**config.mk**
```make
export PLATFORM = ihp-sg13g2
export DESIGN_NAME = rx_edge_bit_sampler
export DESIGN_NICKNAME = d
export VERILOG_FILES = /design/src/rtl/uart_rx_pkg.sv /design/src/rtl/rx_majority_vote.sv /design/src/rtl/rx_edge_bit_sampler.sv
export SDC_FILE = /design/constraint.sdc
export NUM_CORES = 1
export LEC_CHECK = 0
export ABC_AREA = 1
export BUFFER_PORTS_ARGS = -buffer_cell sg13g2_buf_2
export CORE_MARGIN = 20
export CORE_UTILIZATION = 55
export CTS_CLUSTER_DIAMETER = 60
export CTS_CLUSTER_SIZE = 4
export DETAILED_ROUTE_END_ITERATION = 16
export GPL_TIMING_DRIVEN = 0
export PLACE_DENSITY = 0.78
export SLEW_MARGIN = 20
export SYNTH_ARGS = -nofsm -noshare
export SYNTH_HDL_FRONTEND = slang
export SYNTH_SLANG_ARGS = --single-unit
```
**constraint.sdc**
```tcl
create_clock -name clk -period 2.7 [get_ports clk]
set_clock_uncertainty 0.2 [all_clocks]
set_input_delay 0.54 -clock clk [delete_from_list [all_inputs] [get_ports clk]]
set_output_delay 0.54 -clock clk [all_outputs]
set_load 0.05 [all_outputs]
```
**src/rtl/uart_rx_pkg.sv**
```systemverilog
// Shared UART RX definitions: prescale encodings, frame bit indices and small helpers
// used by the sampler and the parity/start/stop checkers.
package uart_rx_pkg;

    localparam int unsigned PRESCALE_W = 6;
    localparam int unsigned BIT_IDX_W  = 4;

    localparam logic [PRESCALE_W-1:0] PRESCALE_8  = 6'd8;
    localparam logic [PRESCALE_W-1:0] PRESCALE_16 = 6'd16;
    localparam logic [PRESCALE_W-1:0] PRESCALE_32 = 6'd32;

    localparam logic [BIT_IDX_W-1:0] BIT_START      = 4'd0;
    localparam logic [BIT_IDX_W-1:0] BIT_DATA_FIRST = 4'd1;
    localparam logic [BIT_IDX_W-1:0] BIT_DATA_LAST  = 4'd8;
    localparam logic [BIT_IDX_W-1:0] BIT_PARITY     = 4'd9;

    // Stop bit follows the parity bit when present, else the last data bit.
    function automatic logic [BIT_IDX_W-1:0] stop_bit_idx(input logic par_en);
        return par_en ? BIT_PARITY + 4'd1 : BIT_DATA_LAST + 4'd1;
    endfunction

    function automatic logic is_data_bit(input logic [BIT_IDX_W-1:0] idx);
        return (idx >= BIT_DATA_FIRST) && (idx <= BIT_DATA_LAST);
    endfunction

    function automatic logic prescale_legal(input logic [PRESCALE_W-1:0] ps);
        return (ps == PRESCALE_8) || (ps == PRESCALE_16) || (ps == PRESCALE_32);
    endfunction

    function automatic logic majority3(input logic a, input logic b, input logic c);
        return (a & b) | (a & c) | (b & c);
    endfunction

endpackage

```
**src/rtl/rx_majority_vote.sv**
```systemverilog
// Captures two samples just before mid-bit and votes them against the live sample
// to produce the bit value and its one-cycle valid strobe.
module rx_majority_vote
    import uart_rx_pkg::*;
(
    input  logic clk,
    input  logic rst,
    input  logic i_rx,
    input  logic i_cap0,
    input  logic i_cap1,
    input  logic i_vote,
    output logic o_bit,
    output logic o_valid
);

    logic r_s0;
    logic r_s1;

    always_ff @(posedge clk) begin
        if (rst) begin
            r_s0    <= 1'b1;
            r_s1    <= 1'b1;
            o_bit   <= 1'b1;
            o_valid <= 1'b0;
        end else begin
            if (i_cap0) r_s0 <= i_rx;
            if (i_cap1) r_s1 <= i_rx;
            if (i_vote) o_bit <= majority3(r_s0, r_s1, i_rx);
            o_valid <= i_vote;
        end
    end

endmodule

```
**src/rtl/rx_edge_bit_sampler.sv**
```systemverilog
// UART RX timing stage: synchronizes RX_IN, tracks edge/bit position within a frame
// and produces a majority-voted sample of each bit around its midpoint.
module rx_edge_bit_sampler
    import uart_rx_pkg::*;
#(
    parameter int unsigned SYNC_STAGES = 2
)
(
    input  logic                  clk,
    input  logic                  rst,
    input  logic                  RX_IN,
    input  logic                  enable,
    input  logic [PRESCALE_W-1:0] prescale,
    input  logic                  par_en,
    output logic [PRESCALE_W-1:0] edge_count,
    output logic [BIT_IDX_W-1:0]  bit_count,
    output logic                  sampled_bit,
    output logic                  sample_valid,
    output logic                  frame_done,
    output logic                  cfg_err
);

    logic [SYNC_STAGES-1:0] r_sync;
    logic                   w_rx_s;

    // Synchronizer: r_sync[0] takes the raw line, MSB is the clean sample.
    if (SYNC_STAGES > 1) begin : g_sync_chain
        always_ff @(posedge clk) begin
            if (rst) r_sync <= '1;
            else     r_sync <= {r_sync[SYNC_STAGES-2:0], RX_IN};
        end
    end else begin : g_sync_single
        always_ff @(posedge clk) begin
            if (rst) r_sync <= '1;
            else     r_sync <= RX_IN;
        end
    end

    assign w_rx_s = r_sync[SYNC_STAGES-1];

    logic                  r_en_d;
    logic [PRESCALE_W-1:0] r_prescale;
    logic                  w_en_rise;
    logic                  w_counting;
    logic [PRESCALE_W-1:0] w_half;
    logic                  w_last_edge;
    logic                  w_last_bit;
    logic [PRESCALE_W-1:0] w_edge_nxt;
    logic [BIT_IDX_W-1:0]  w_bit_nxt;
    logic                  w_frame_done_nxt;

    assign w_en_rise   = enable & ~r_en_d;
    assign w_counting  = enable & ~w_en_rise & ~cfg_err;
    assign w_half      = r_prescale >> 1;
    assign w_last_edge = (edge_count == (r_prescale - 6'd1));
    assign w_last_bit  = (bit_count >= stop_bit_idx(par_en));

    // Counter next state; anything other than active counting returns to 0/0.
    always_comb begin
        w_edge_nxt       = '0;
        w_bit_nxt        = BIT_START;
        w_frame_done_nxt = 1'b0;
        if (w_counting) begin
            if (w_last_edge) begin
                if (!w_last_bit) w_bit_nxt = bit_count + 4'd1;
            end else begin
                w_edge_nxt = edge_count + 6'd1;
                w_bit_nxt  = bit_count;
            end
            // Pulse is visible together with the final edge of the stop bit.
            w_frame_done_nxt = w_last_bit && !w_last_edge &&
                               (edge_count == (r_prescale - 6'd2));
        end
    end

    always_ff @(posedge clk) begin
        if (rst) begin
            r_en_d     <= 1'b0;
            r_prescale <= PRESCALE_8;
            cfg_err    <= 1'b0;
            edge_count <= '0;
            bit_count  <= BIT_START;
            frame_done <= 1'b0;
        end else begin
            r_en_d <= enable;
            if (w_en_rise) begin
                r_prescale <= prescale;
                cfg_err    <= ~prescale_legal(prescale);
            end
            edge_count <= w_edge_nxt;
            bit_count  <= w_bit_nxt;
            frame_done <= w_frame_done_nxt;
        end
    end

    rx_majority_vote u_vote (
        .clk     (clk),
        .rst     (rst),
        .i_rx    (w_rx_s),
        .i_cap0  (w_counting && (edge_count == (w_half - 6'd1))),
        .i_cap1  (w_counting && (edge_count == w_half)),
        .i_vote  (w_counting && (edge_count == (w_half + 6'd1))),
        .o_bit   (sampled_bit),
        .o_valid (sample_valid)
    );

endmodule

```
After elaboration in Yosys (flattened, before gate mapping)
Cells that the tools add are included.
Widths: inputs -> output; s select.
Operators by class
  add/subtract/negate cells: 6
  multiply operators: 0
  div/mod/pow operators: 0
  order comparisons: 1
  eq/ne operators: 8
  shift-type cells: 0
  muxes and demuxes: 2
  bitwise logic cells: 13
  reductions and logical operators: 10
Operators with widths (count)
  $eq 6x6->1: 4
  $add 5x1->6 const B: 1
  $add 6x1->6 const B: 1
  $and 1x1->1: 6
  $eq 6x4->1 const B: 1
  $eq 6x5->1: 1
  $eq 6x5->1 const B: 1
  $eq 6x6->1 const B: 1
  $sub 5x1->6 const B: 1
  $sub 6x1->6 const B: 1
  $sub 6x2->6 const B: 1
  $logic_and 1x1->1: 5
  $not 1->1: 5
  $add 4x1->4 const B: 1
  $ge 4x4->1: 1
  $mux 4: 1
  $reduce_or 3->1: 1
  $logic_or 1x1->1: 2
  $mux 2: 1
  $or 1x1->1: 2
  $reduce_or 2->1: 1
  $logic_not 1->1: 1
Word-level totals
  register bits: 25
  latch bits: 0
  RAM bits: 0
  memory bits (read-only): 0
  bits of input ports: 11
  output and inout bits: 14
  logic and storage cells: 51
  memories: 0

Depth between registers and ports, before layout
Gate-level depths: netlist of run 1.
  depth in word-level cells: 7
  gate-level depth with buffers: 11
  depth with buffers taken out: 11

Hierarchy
From an unflattened synthesis of run 1, not the netlist that was laid out.
Unflattened totals
  cells, all modules: 223
  area total of the unflattened synthesis: 2915.7 sq um
By module, submodules not included
  rx_edge_bit_sampler: times used 1, cells an instance 203, area each 2594.6 sq um, sequential area each 1028.8 sq um
  rx_majority_vote: times used 1, cells an instance 20, area each 321.1 sq um, sequential area each 196.0 sq um

Worst setup path before layout of run 1
Ideal clock, no wire load.
  kind: input-to-reg
  start: input enable
  end: register frame_done
  library setup time: 138 ps
  arrival: 1157 ps
  required time: 2362 ps
  path slack: 1204 ps
  stages on the path: 6
  buffers on the path: 0
  cells stage by stage: nand3b_1 nor2_1 inv_1 nor4_1 nand2_1 nor4_1
Between the ends
  cells in the longest elaborated chain, start to end: 6
RTL lines
  from (decl): line rx_edge_bit_sampler.sv:12  | input logic enable,
  $and 1x1->1: line rx_edge_bit_sampler.sv:52  | assign w_en_rise = enable & ~r_en_d;
  $not 1->1: line rx_edge_bit_sampler.sv:53  | assign w_counting = enable & ~w_en_rise & ~cfg_err;
  $and 1x1->1 * (2 in series): line rx_edge_bit_sampler.sv:53
  $not 1->1 (no line) *
  $reduce_or 2->1 (no line) *
  to (signal assigned): line rx_edge_bit_sampler.sv:92  | frame_done <= w_frame_done_nxt;
  to (decl): line rx_edge_bit_sampler.sv:19  | output logic frame_done,
Mark *: on every way between the ends. The rest lies on a longest branch, timed or not.
A chain may end at the register's enable or synchronous reset.

Worst setup path after layout of run 1
Same ends and word-level chain as after synthesis.

==> results.json, run 1 <==
{
  "run_status": "complete, no violations",
  "grt_pass1_wl_mm": 7.869,
  "syn-instance-count": 203,
  "synth_compound_area_share_pct": 13.26,
  "crit_chain": "buf_2 -> nand3b_1 -> nor2_1 -> inv_1 -> nor4_1 -> nand2_1 -> nor4_1",
  "slowest_delay_ns": 0.22,
  "crit_buf_inv": 2,
  "powerDensity_nw_per_um2": 226.8,
  "synth_top_cell_by_area": "dfrbpq_1",
  "overflow": 0,
  "grt_max_degree": 9,
  "cts_tree": "done",
  "start_kind": "input port",
  "clkLatencyLatePin_ns": 0.20,
  "crit_type": "input port to register",
  "track_usage_pct": 5.655,
  "slew-limit-headroom_pct": 90.91,
  "synthMuxAreaShare_pct": 0,
  "hold_violations": 0,
  "fin_crit_ns": 1.622,
  "worstMarginPinSlew_ns": 0.2280,
  "port_buffers": 24,
  "num_vias": 1375,
  "synthDistinctLibCells": 21,
  "ctsHtreeMaxLevel": 2,
  "hp-class": "register to register",
  "syn_to_final_growth_pct": 17.93,
  "ant_nets": 0,
  "synth-simple-area-share_pct": 28.96,
  "place_ws_ns": 0.8852,
  "ir_worst_vdd_v": 0.002159,
  "finalSetupViolations": 0,
  "drt_wl_total_mm": 4.648,
  "core-area_um2": 4801,
  "vias_per_cell": 5.268,
  "arrival_ns": 1.48,
  "place.detailed.hpwl_mm": 3.757,
  "cts_resized": 0,
  "clock_path_buffers": 2,
  "synth_area_leaders": "dfrbpq_1, nand2_1, xnor2_1, nor2_1, a21oi_1",
  "die_h_um": 110.9,
  "cts-root-buf": "buf_4",
  "routedWlPerCell_um": 17.81,
  "finalWorstSetupSlack_ns": 1.078,
  "tns_ns": 0,
  "rsz0062_at_grt": "false",
  "ys_seq_area_share_pct": 44.32,
  "taps": 0,
  "cpLargestDelayFamily": "simple AND/OR/NAND/NOR gates",
  "maxSlewViolCount": 0,
  "drt_first_pass_iters": 4,
  "yosys-top-cells-count": "nand2_1, nor2_1, dfrbpq_1",
  "ys_ff_latch": 25,
  "critPathMaxFanout": 4,
  "antenna_found_initial": 0,
  "yosysMostFrequentCell": "nand2_1",
  "synth.top_cell.area_share_pct": 44.32,
  "cp_slowest_cell": "nor2_1",
  "syn_avg_cell_area_um2": 13.61,
  "crit_top_cell": "nor4_1",
  "ios": 25,
  "drt_iter0_drc": 88,
  "final_layout_size_suffix_gt1_share_pct": 12.64,
  "start_util_pct": 57.56,
  "critPathCaptureType": "register",
  "synth-xor-area-share_pct": 8.404,
  "drv_fanout": 0,
  "gp_congestion": 0.4959,
  "crit_required_ns": 2.56,
  "dieArea_um2": 12290,
  "cap_violations": 0,
  "cts_buffers": 5,
  "antennaDiodeCount": 0,
  "yosysWarnings": 1,
  "die_w_um": 110.9,
  "clkSinkCount": 25,
  "drc": 0,
  "synth_ff_type": "dfrbpq_1",
  "cts_setup_buffers": 0,
  "nFillCells": 261,
  "synth_comb_area_leader": "simple AND/OR/NAND/NOR gates",
  "nets": 271,
  "path_clk_slew_ns": 0.05,
  "finalCritPeriodShare_pct": 60.06,
  "fmax_mhz": 616.7,
  "first_global_vias": 1392,
  "placementRows": 18,
  "netlist_area_um2": 2763,
  "leakagePower_nw": 105.5,
  "hold_buffers": 0
}
cells in the final DEF, fill, tap and decap left out:
cell type	count
nor3_1	6
buf_1	3
tiehi	25
nor2b_1	1
dfrbpq_1	25
nor2_2	2
and2_1	1
a21oi_1	21
inv_1	26
nand2_1	32
nor4_1	3
nand4_1	4
nand2_2	2
nand2b_1	5
buf_4	5
a21o_1	1
buf_2	24
nor2_1	27
nand3b_1	2
o21ai_1	18
xor2_1	2
nand3_1	12
xnor2_1	14
cell families after synthesis:
logic type                after synthesis
buffers and inverters                  24
other                                   1
xor gates and xnor gates               16
DFF                                    25
and+or+nand+nor                        97
AOI/OAI and AO/OA                      40
registers in the layout, indices dropped and copies added, names as in the netlist:
name and flops:
bit_count 4, cfg_err 1, edge_count 6, frame_done 1
r_en_d 1, r_prescale 6, r_sync 2, u_vote.o_bit 1
u_vote.o_valid 1, u_vote.r_s0 1, u_vote.r_s1 1
per-layer routing:
layer	global-route usage (%)	routed length, µm	up-vias
Metal5	0	0	-
Metal4	0.1581	106	0
Metal3	8.416	1976	18
Metal2	14.94	2565	580
Metal1	-	-	777
area by class of cell:
type	instances	area (µm²)	share of cell area (%)
sequential	25	1225	37.58
inverter	23	125.2	3.842
tie	25	181.4	5.568
clock inverter	3	16.33	0.5011
timing repair buffer	26	232.2	7.127
multi-input combinational	153	1399	42.93
clock buffer	5	72.58	2.227
buffer	1	7.258	0.2227
stage by stage:
| stage | cells | hold WS, ns | power [mW] | instance area [µm²] | util (%) |
|---|---|---|---|---|---|
| after floorplan | 227 | 0.05261 | 0.5700 | 2938 | - |
| after global placement | 251 | 0.05506 | 0.5885 | 3155 | 65.72 |
| after detailed placement | 253 | 0.06022 | 0.5907 | 3170 | 66.02 |
| after CTS | 261 | 0.07294 | 0.7432 | 3259 | 67.88 |
| after global routing | 261 | 0.09878 | 0.7695 | 3259 | 67.88 |
| final | 261 | 0.07141 | 0.7391 | 3259 | 67.88 |
worst register-to-register path: stages (launching register included):
cell and delay (ns):
dfrbpq_1 0.22, inv_1 0.14, nand3_1 0.16, nand2_1 0.06, nand2_1 0.06, xnor2_1 0.18
nand2_2 0.09, nand2_2 0.13, nor3_1 0.12
report_power, final:
part           internal [mW]  total, mW  switching [mW]
Combinational         0.0282     0.0772          0.0489
Sequential             0.501      0.508         0.00736
Clock                 0.0718      0.154          0.0821
worst paths after layout:
check                                endpoint          start  cells past startpoint  slack (ns)
worst min-delay path                r_sync[1]      r_sync[0]                      1        0.07
worst max register to register  edge_count[1]  r_prescale[3]                      8        1.21
worst max-delay path               frame_done         enable                      7        1.08
worst min register to register      r_sync[1]      r_sync[0]                      1        0.07
(Power assumes the default switching activity.)
==> run 2, diff against run 1 <==
Settings changed: ABC_AREA 1 to 0, PLACE_DENSITY 0.78 to 0.77.
Clock period 2.7 ns to 1.5 ns, I/O delays scaled along.
==> results.json, run 2 <==
{
  "run_status": "finished with violations",
  "violations": "setup timing",
  "switchingPower_mw": 0.2459,
  "powerDensity_nw_per_um2": 356.9,
  "yosysWarnings": 1,
  "top_regs": "edge_count (6), r_prescale (6), bit_count (4)",
  "antennaDiodeCount": 0,
  "place.detailed.hpwl_mm": 4.386,
  "path_clk_slew_ns": 0.05,
  "dieArea_um2": 13040,
  "drt_iter0_drc": 97,
  "rsz0062_at_grt": "true",
  "ys_seq_area_share_pct": 40.47,
  "finalWorstSetupSlack_ns": -0.02765,
  "finalCritPeriodShare_pct": 101.8,
  "drt_first_pass_iters": 4,
  "crit_buf_inv": 3,
  "critPathCaptureType": "register",
  "crit_chain": "buf_8 -> buf_8 -> xnor2_1 -> a22oi_1 -> o21ai_1 -> buf_1 -> nand4_1 -> a221oi_1",
  "netlist_area_um2": 3026,
  "ir_worst_vdd_v": 0.002632,
  "crit_top_cell": "buf_8",
  "synth_area_leaders": "dfrbpq_1, nand2_1, xor2_1, mux2_1, buf_8",
  "routedWlPerCell_um": 22.38,
  "clkSinkCount": 25,
  "cp_slowest_cell": "dfrbpq_2",
  "arrival_ns": 1.38,
  "clockPowerShare_pct": 20.5,
  "slew-limit-headroom_pct": 89.88,
  "start_util_pct": 60.17,
  "hp-class": "input port to register",
  "synth.top_cell.area_share_pct": 40.47,
  "cts_tree": "done",
  "placementRows": 18,
  "syn_to_final_growth_pct": 25.06,
  "antenna_found_initial": 0,
  "combPwrFrac_pct": 12.0,
  "drv_fanout": 0,
  "worstMarginPinSlew_ns": 0.2538,
  "ctsHtreeMaxLevel": 2,
  "grt_max_degree": 9,
  "dr_wl_metal4_um": 217,
  "yosys-top-cells-count": "dfrbpq_1, nand2_1, nor2_1",
  "fmax_mhz": 654.6,
  "ant_nets": 0,
  "first_global_vias": 1572,
  "synth_ff_type": "dfrbpq_1",
  "synthDistinctLibCells": 32,
  "drc": 0,
  "crit_required_ns": 1.35,
  "slowest_delay_ns": 0.20,
  "yosysMostFrequentCell": "dfrbpq_1",
  "final_layout_size_suffix_gt1_share_pct": 22.79,
  "hold_buffers": 0,
  "drt_wl_total_mm": 6.087,
  "leakagePower_nw": 98.39,
  "taps": 0,
  "cts-root-buf": "buf_4",
  "wl_metal2_mm": 3.498,
  "gp_congestion": 0.4985,
  "fin_crit_ns": 1.528,
  "wl_metal3_mm": 2.371,
  "vias_per_cell": 5.820,
  "synth_top_cell_by_area": "dfrbpq_1",
  "seq_area_um2": 1243,
  "clkLatencyLatePin_ns": 0.19,
  "core-area_um2": 5030,
  "mostFrequentLayoutCells": "buf_2, tiehi, nand2_1",
  "cpLargestDelayFamily": "compound AO/OA/AOI/OAI gates",
  "maxSlewViolCount": 0,
  "nFillCells": 238,
  "ios": 25,
  "port_buffers": 24,
  "critPathMaxFanout": 8,
  "overflow": 0,
  "crit_type": "register to register",
  "track_usage_pct": 6.494,
  "syn_avg_cell_area_um2": 15.36,
  "clock_path_buffers": 2,
  "syn-instance-count": 197,
  "nets": 282,
  "ys_ff_latch": 25,
  "die_w_um": 114.2,
  "die_h_um": 114.2,
  "internal_power_mw": 1.105,
  "cts_buffers": 5,
  "multi_input_area_um2": 1653,
  "hold_violations": 0,
  "seq_power_share_pct": 67.5,
  "mostFrequentLayoutCell": "buf_2",
  "num_vias": 1583,
  "start_kind": "register",
  "netSwitchingFraction_pct": 18.20,
  "grt_pass1_wl_mm": 9.424,
  "holdWs_ns": 0.06670,
  "finalSetupViolations": 3,
  "cap_violations": 0,
  "utilization_pct": 75.25
}
[run 2: changes by cell type in the layout (fill, tap and decap cells not counted), sizes merged, moves of 6 or more]
cell	delta
a21oi	-11
xnor2	-7
or2	+7
nand3	-6
nor2b	+10
inv	-18
mux2	+7
buf	+25
xor2	+7
nor2	-16
o21ai	-7
nand2	-11
[run 2: logic make-up after synthesis]
family | Yosys count | share of synthesized area [%]
muxes | 7 | 4.197
xor gates and xnor gates | 16 | 7.674
AOI/OAI and AO/OA | 29 | 9.829
DFF | 25 | 40.47
buffers and inverters | 14 | 5.876
other | 1 | 0.2398
and+or+nand+nor | 105 | 31.72
[run 2: area by class of cell]
cell class | count | area share, %
buffer | 6 | 2.109
clock buffer | 5 | 1.918
clock inverter | 3 | 0.4314
inverter | 5 | 0.7191
multi-input combinational | 157 | 43.67
sequential | 25 | 32.84
tie | 25 | 4.794
timing repair buffer | 46 | 13.52
[run 2: final timing paths]
check,start,end,slack [ns],cells past startpoint
worst max-delay path,r_prescale[1],bit_count[3],-0.03,8
worst min-delay path,RX_IN,r_sync[0],0.07,2
worst max register to register,r_prescale[1],bit_count[3],-0.03,8
worst min register to register,r_sync[0],r_sync[1],0.09,1
[run 2: timing repair]
action / 4_1_cts / 5_1_grt
setup buffers: 8 / 7
endpoints found under the hold margin: 0 / 0
gates cloned: 0 / 0
setup endpoints to repair: 13 / 13
gates resized for setup: 12 / 18
pin swaps: 7 / 10
[run 2: per-layer routing]
layer	GRT usage (%)	share of wire [%]	up-vias
Metal1	-	-	826
Metal4	0.4882	3.6	0
Metal2	17.27	57	712
Metal3	9.284	39	45
Metal5	0	0	-
[run 2: per-stage QoR]
step	cells	power, mW	worst slack (ns)	setup TNS, ns	instance area, µm²
after floorplan	221	1.018	0.01561	0	3210
after global placement	245	1.047	-0.07187	-0.08740	3427
after detailed placement	252	1.055	-0.2209	-1.585	3478
after CTS	268	1.347	0.005855	0	3680
after global routing	272	1.405	-0.08785	-0.2426	3785
final	272	1.351	-0.02765	-0.07029	3785
[run 2: power groups by stage]
stage	registers [mW]	logic [mW]	clock network (mW)
after floorplan	0.921	0.0966	0
after global placement	0.919	0.128	0
after detailed placement	0.919	0.136	0
after CTS	0.907	0.150	0.290
after global routing	0.911	0.177	0.317
final	0.911	0.163	0.277
==> run 3, diff against run 2 <==
Settings changed: PLACE_DENSITY 0.77 to 0.87.
==> results.json, run 3 (synthesis results as in run 2) <==
{
  "run_status": "complete, no violations",
  "num_vias": 1542,
  "finalSetupViolations": 0,
  "placementRows": 18,
  "holdWs_ns": 0.06472,
  "cts_buffers": 5,
  "powerDensity_nw_per_um2": 360.0,
  "cap_violations": 0,
  "ctsHtreeMaxLevel": 2,
  "vias_per_cell": 5.690,
  "arrival_ns": 1.33,
  "clkLatencyLatePin_ns": 0.20,
  "finalCritPeriodShare_pct": 96.83,
  "nFillCells": 233,
  "grt_pass1_wl_mm": 8.884,
  "drt_wl_total_mm": 5.426,
  "hold_violations": 0,
  "worstMarginPinSlew_ns": 0.2198,
  "drt_first_pass_iters": 4,
  "drt_iter0_drc": 76,
  "nets": 281,
  "gp_congestion": 0.4989,
  "drc": 0,
  "leakagePower_nw": 104.6,
  "wl_metal2_mm": 2.981,
  "dr_wl_metal4_um": 176,
  "critPathCaptureType": "register",
  "dp.cells": 252,
  "crit_type": "register to register",
  "mostFrequentLayoutCell": "buf_2",
  "seq_area_um2": 1243,
  "finalNonFillerCells": 271,
  "fin_area_um2": 3732,
  "grt_max_degree": 9,
  "slew-limit-headroom_pct": 91.24,
  "crit_required_ns": 1.38,
  "place_ws_ns": -0.1645,
  "taps": 0,
  "clock_path_buffers": 2,
  "track_usage_pct": 6.104,
  "wl_metal3_mm": 2.268,
  "maxSlewViolCount": 0,
  "final_layout_size_suffix_gt1_share_pct": 21.77,
  "finalWorstSetupSlack_ns": 0.04755,
  "die_w_um": 114.2,
  "syn_to_final_growth_pct": 23.32,
  "routedWlPerCell_um": 20.02,
  "top_regs": "edge_count (6), r_prescale (6), bit_count (4)",
  "place.detailed.hpwl_mm": 3.959,
  "clkSinkCount": 25,
  "cts_tree": "done",
  "die_h_um": 114.2,
  "hold_buffers": 0,
  "port_buffers": 24,
  "start_kind": "register",
  "fmax_mhz": 688.5,
  "dieArea_um2": 13040,
  "ant_nets": 0,
  "critPathMaxFanout": 8,
  "hp-class": "input port to register",
  "first_global_vias": 1537,
  "cts-root-buf": "buf_4",
  "fin_crit_ns": 1.452,
  "core-area_um2": 5030,
  "ios": 25,
  "path_clk_slew_ns": 0.05,
  "antennaDiodeCount": 0,
  "antenna_found_initial": 0,
  "multi_input_area_um2": 1631,
  "ir_worst_vdd_v": 0.003796,
  "dpl-instance-area_um2": 3478,
  "mostFrequentLayoutCells": "buf_2, tiehi, nand2_1",
  "start_util_pct": 60.17,
  "overflow": 0,
  "drv_fanout": 0
}
==> run 3: power by group <==
group          switching (mW)  internal (mW)
Combinational          0.0826         0.0716
Sequential             0.0111          0.900
Clock                   0.149          0.129
Total                   0.242           1.10
==> run 3: layout make-up <==
type	instances	area share, %
clock inverters	3	0.4375
repair buffers	45	12.88
tie cells	25	4.861
inverters	5	0.7292
flip-flops and latches	25	33.30
clock buffers	5	1.945
multi-input cells	157	43.70
plain buffers	6	2.139
==> run 3: worst paths after layout <==
check | to | depth (start not counted) | slack [ns] | from
worst max register to register | u_vote.o_bit | 7 | 0.05 | edge_count[2]
worst min-delay path | r_sync[0] | 2 | 0.06 | RX_IN
worst min register to register | r_sync[1] | 1 | 0.09 | r_sync[0]
worst max-delay path | u_vote.o_bit | 7 | 0.05 | edge_count[2]
==> run 3: per-layer routing <==
| metal | GRT usage (%) | share of wire (%) |
|---|---|---|
| Metal3 | 9.256 | 42 |
| Metal4 | 0 | 3.2 |
| Metal2 | 16.00 | 55 |
| Metal5 | 0 | 0 |
==> run 3: what timing repair did <==
item | CTS | global route
setup buffers | 8 | 6
gates resized for setup | 8 | 17
endpoints found under the setup margin | 14 | 12
pin swaps | 6 | 12
==> run 3: critical path, stage by stage (launching register included) <==
cell and delay, ns:
dfrbpq_2 0.21, buf_2 0.10, buf_2 0.12, nand2b_1 0.12, and3_1 0.16, mux2_1 0.12, nand4_1 0.15, mux2_1 0.17
==> run 3: stage by stage <==
stage          power, mW  setup TNS [ns]  util (%)
6_report           1.344               0     74.21
5_1_grt            1.391        -0.02597     74.21
4_1_cts            1.336               0     72.62
3_5_place_dp       1.053          -1.239     69.16
3_3_place_gp       1.048        -0.06804     68.15
2_1_floorplan      1.018               0         -
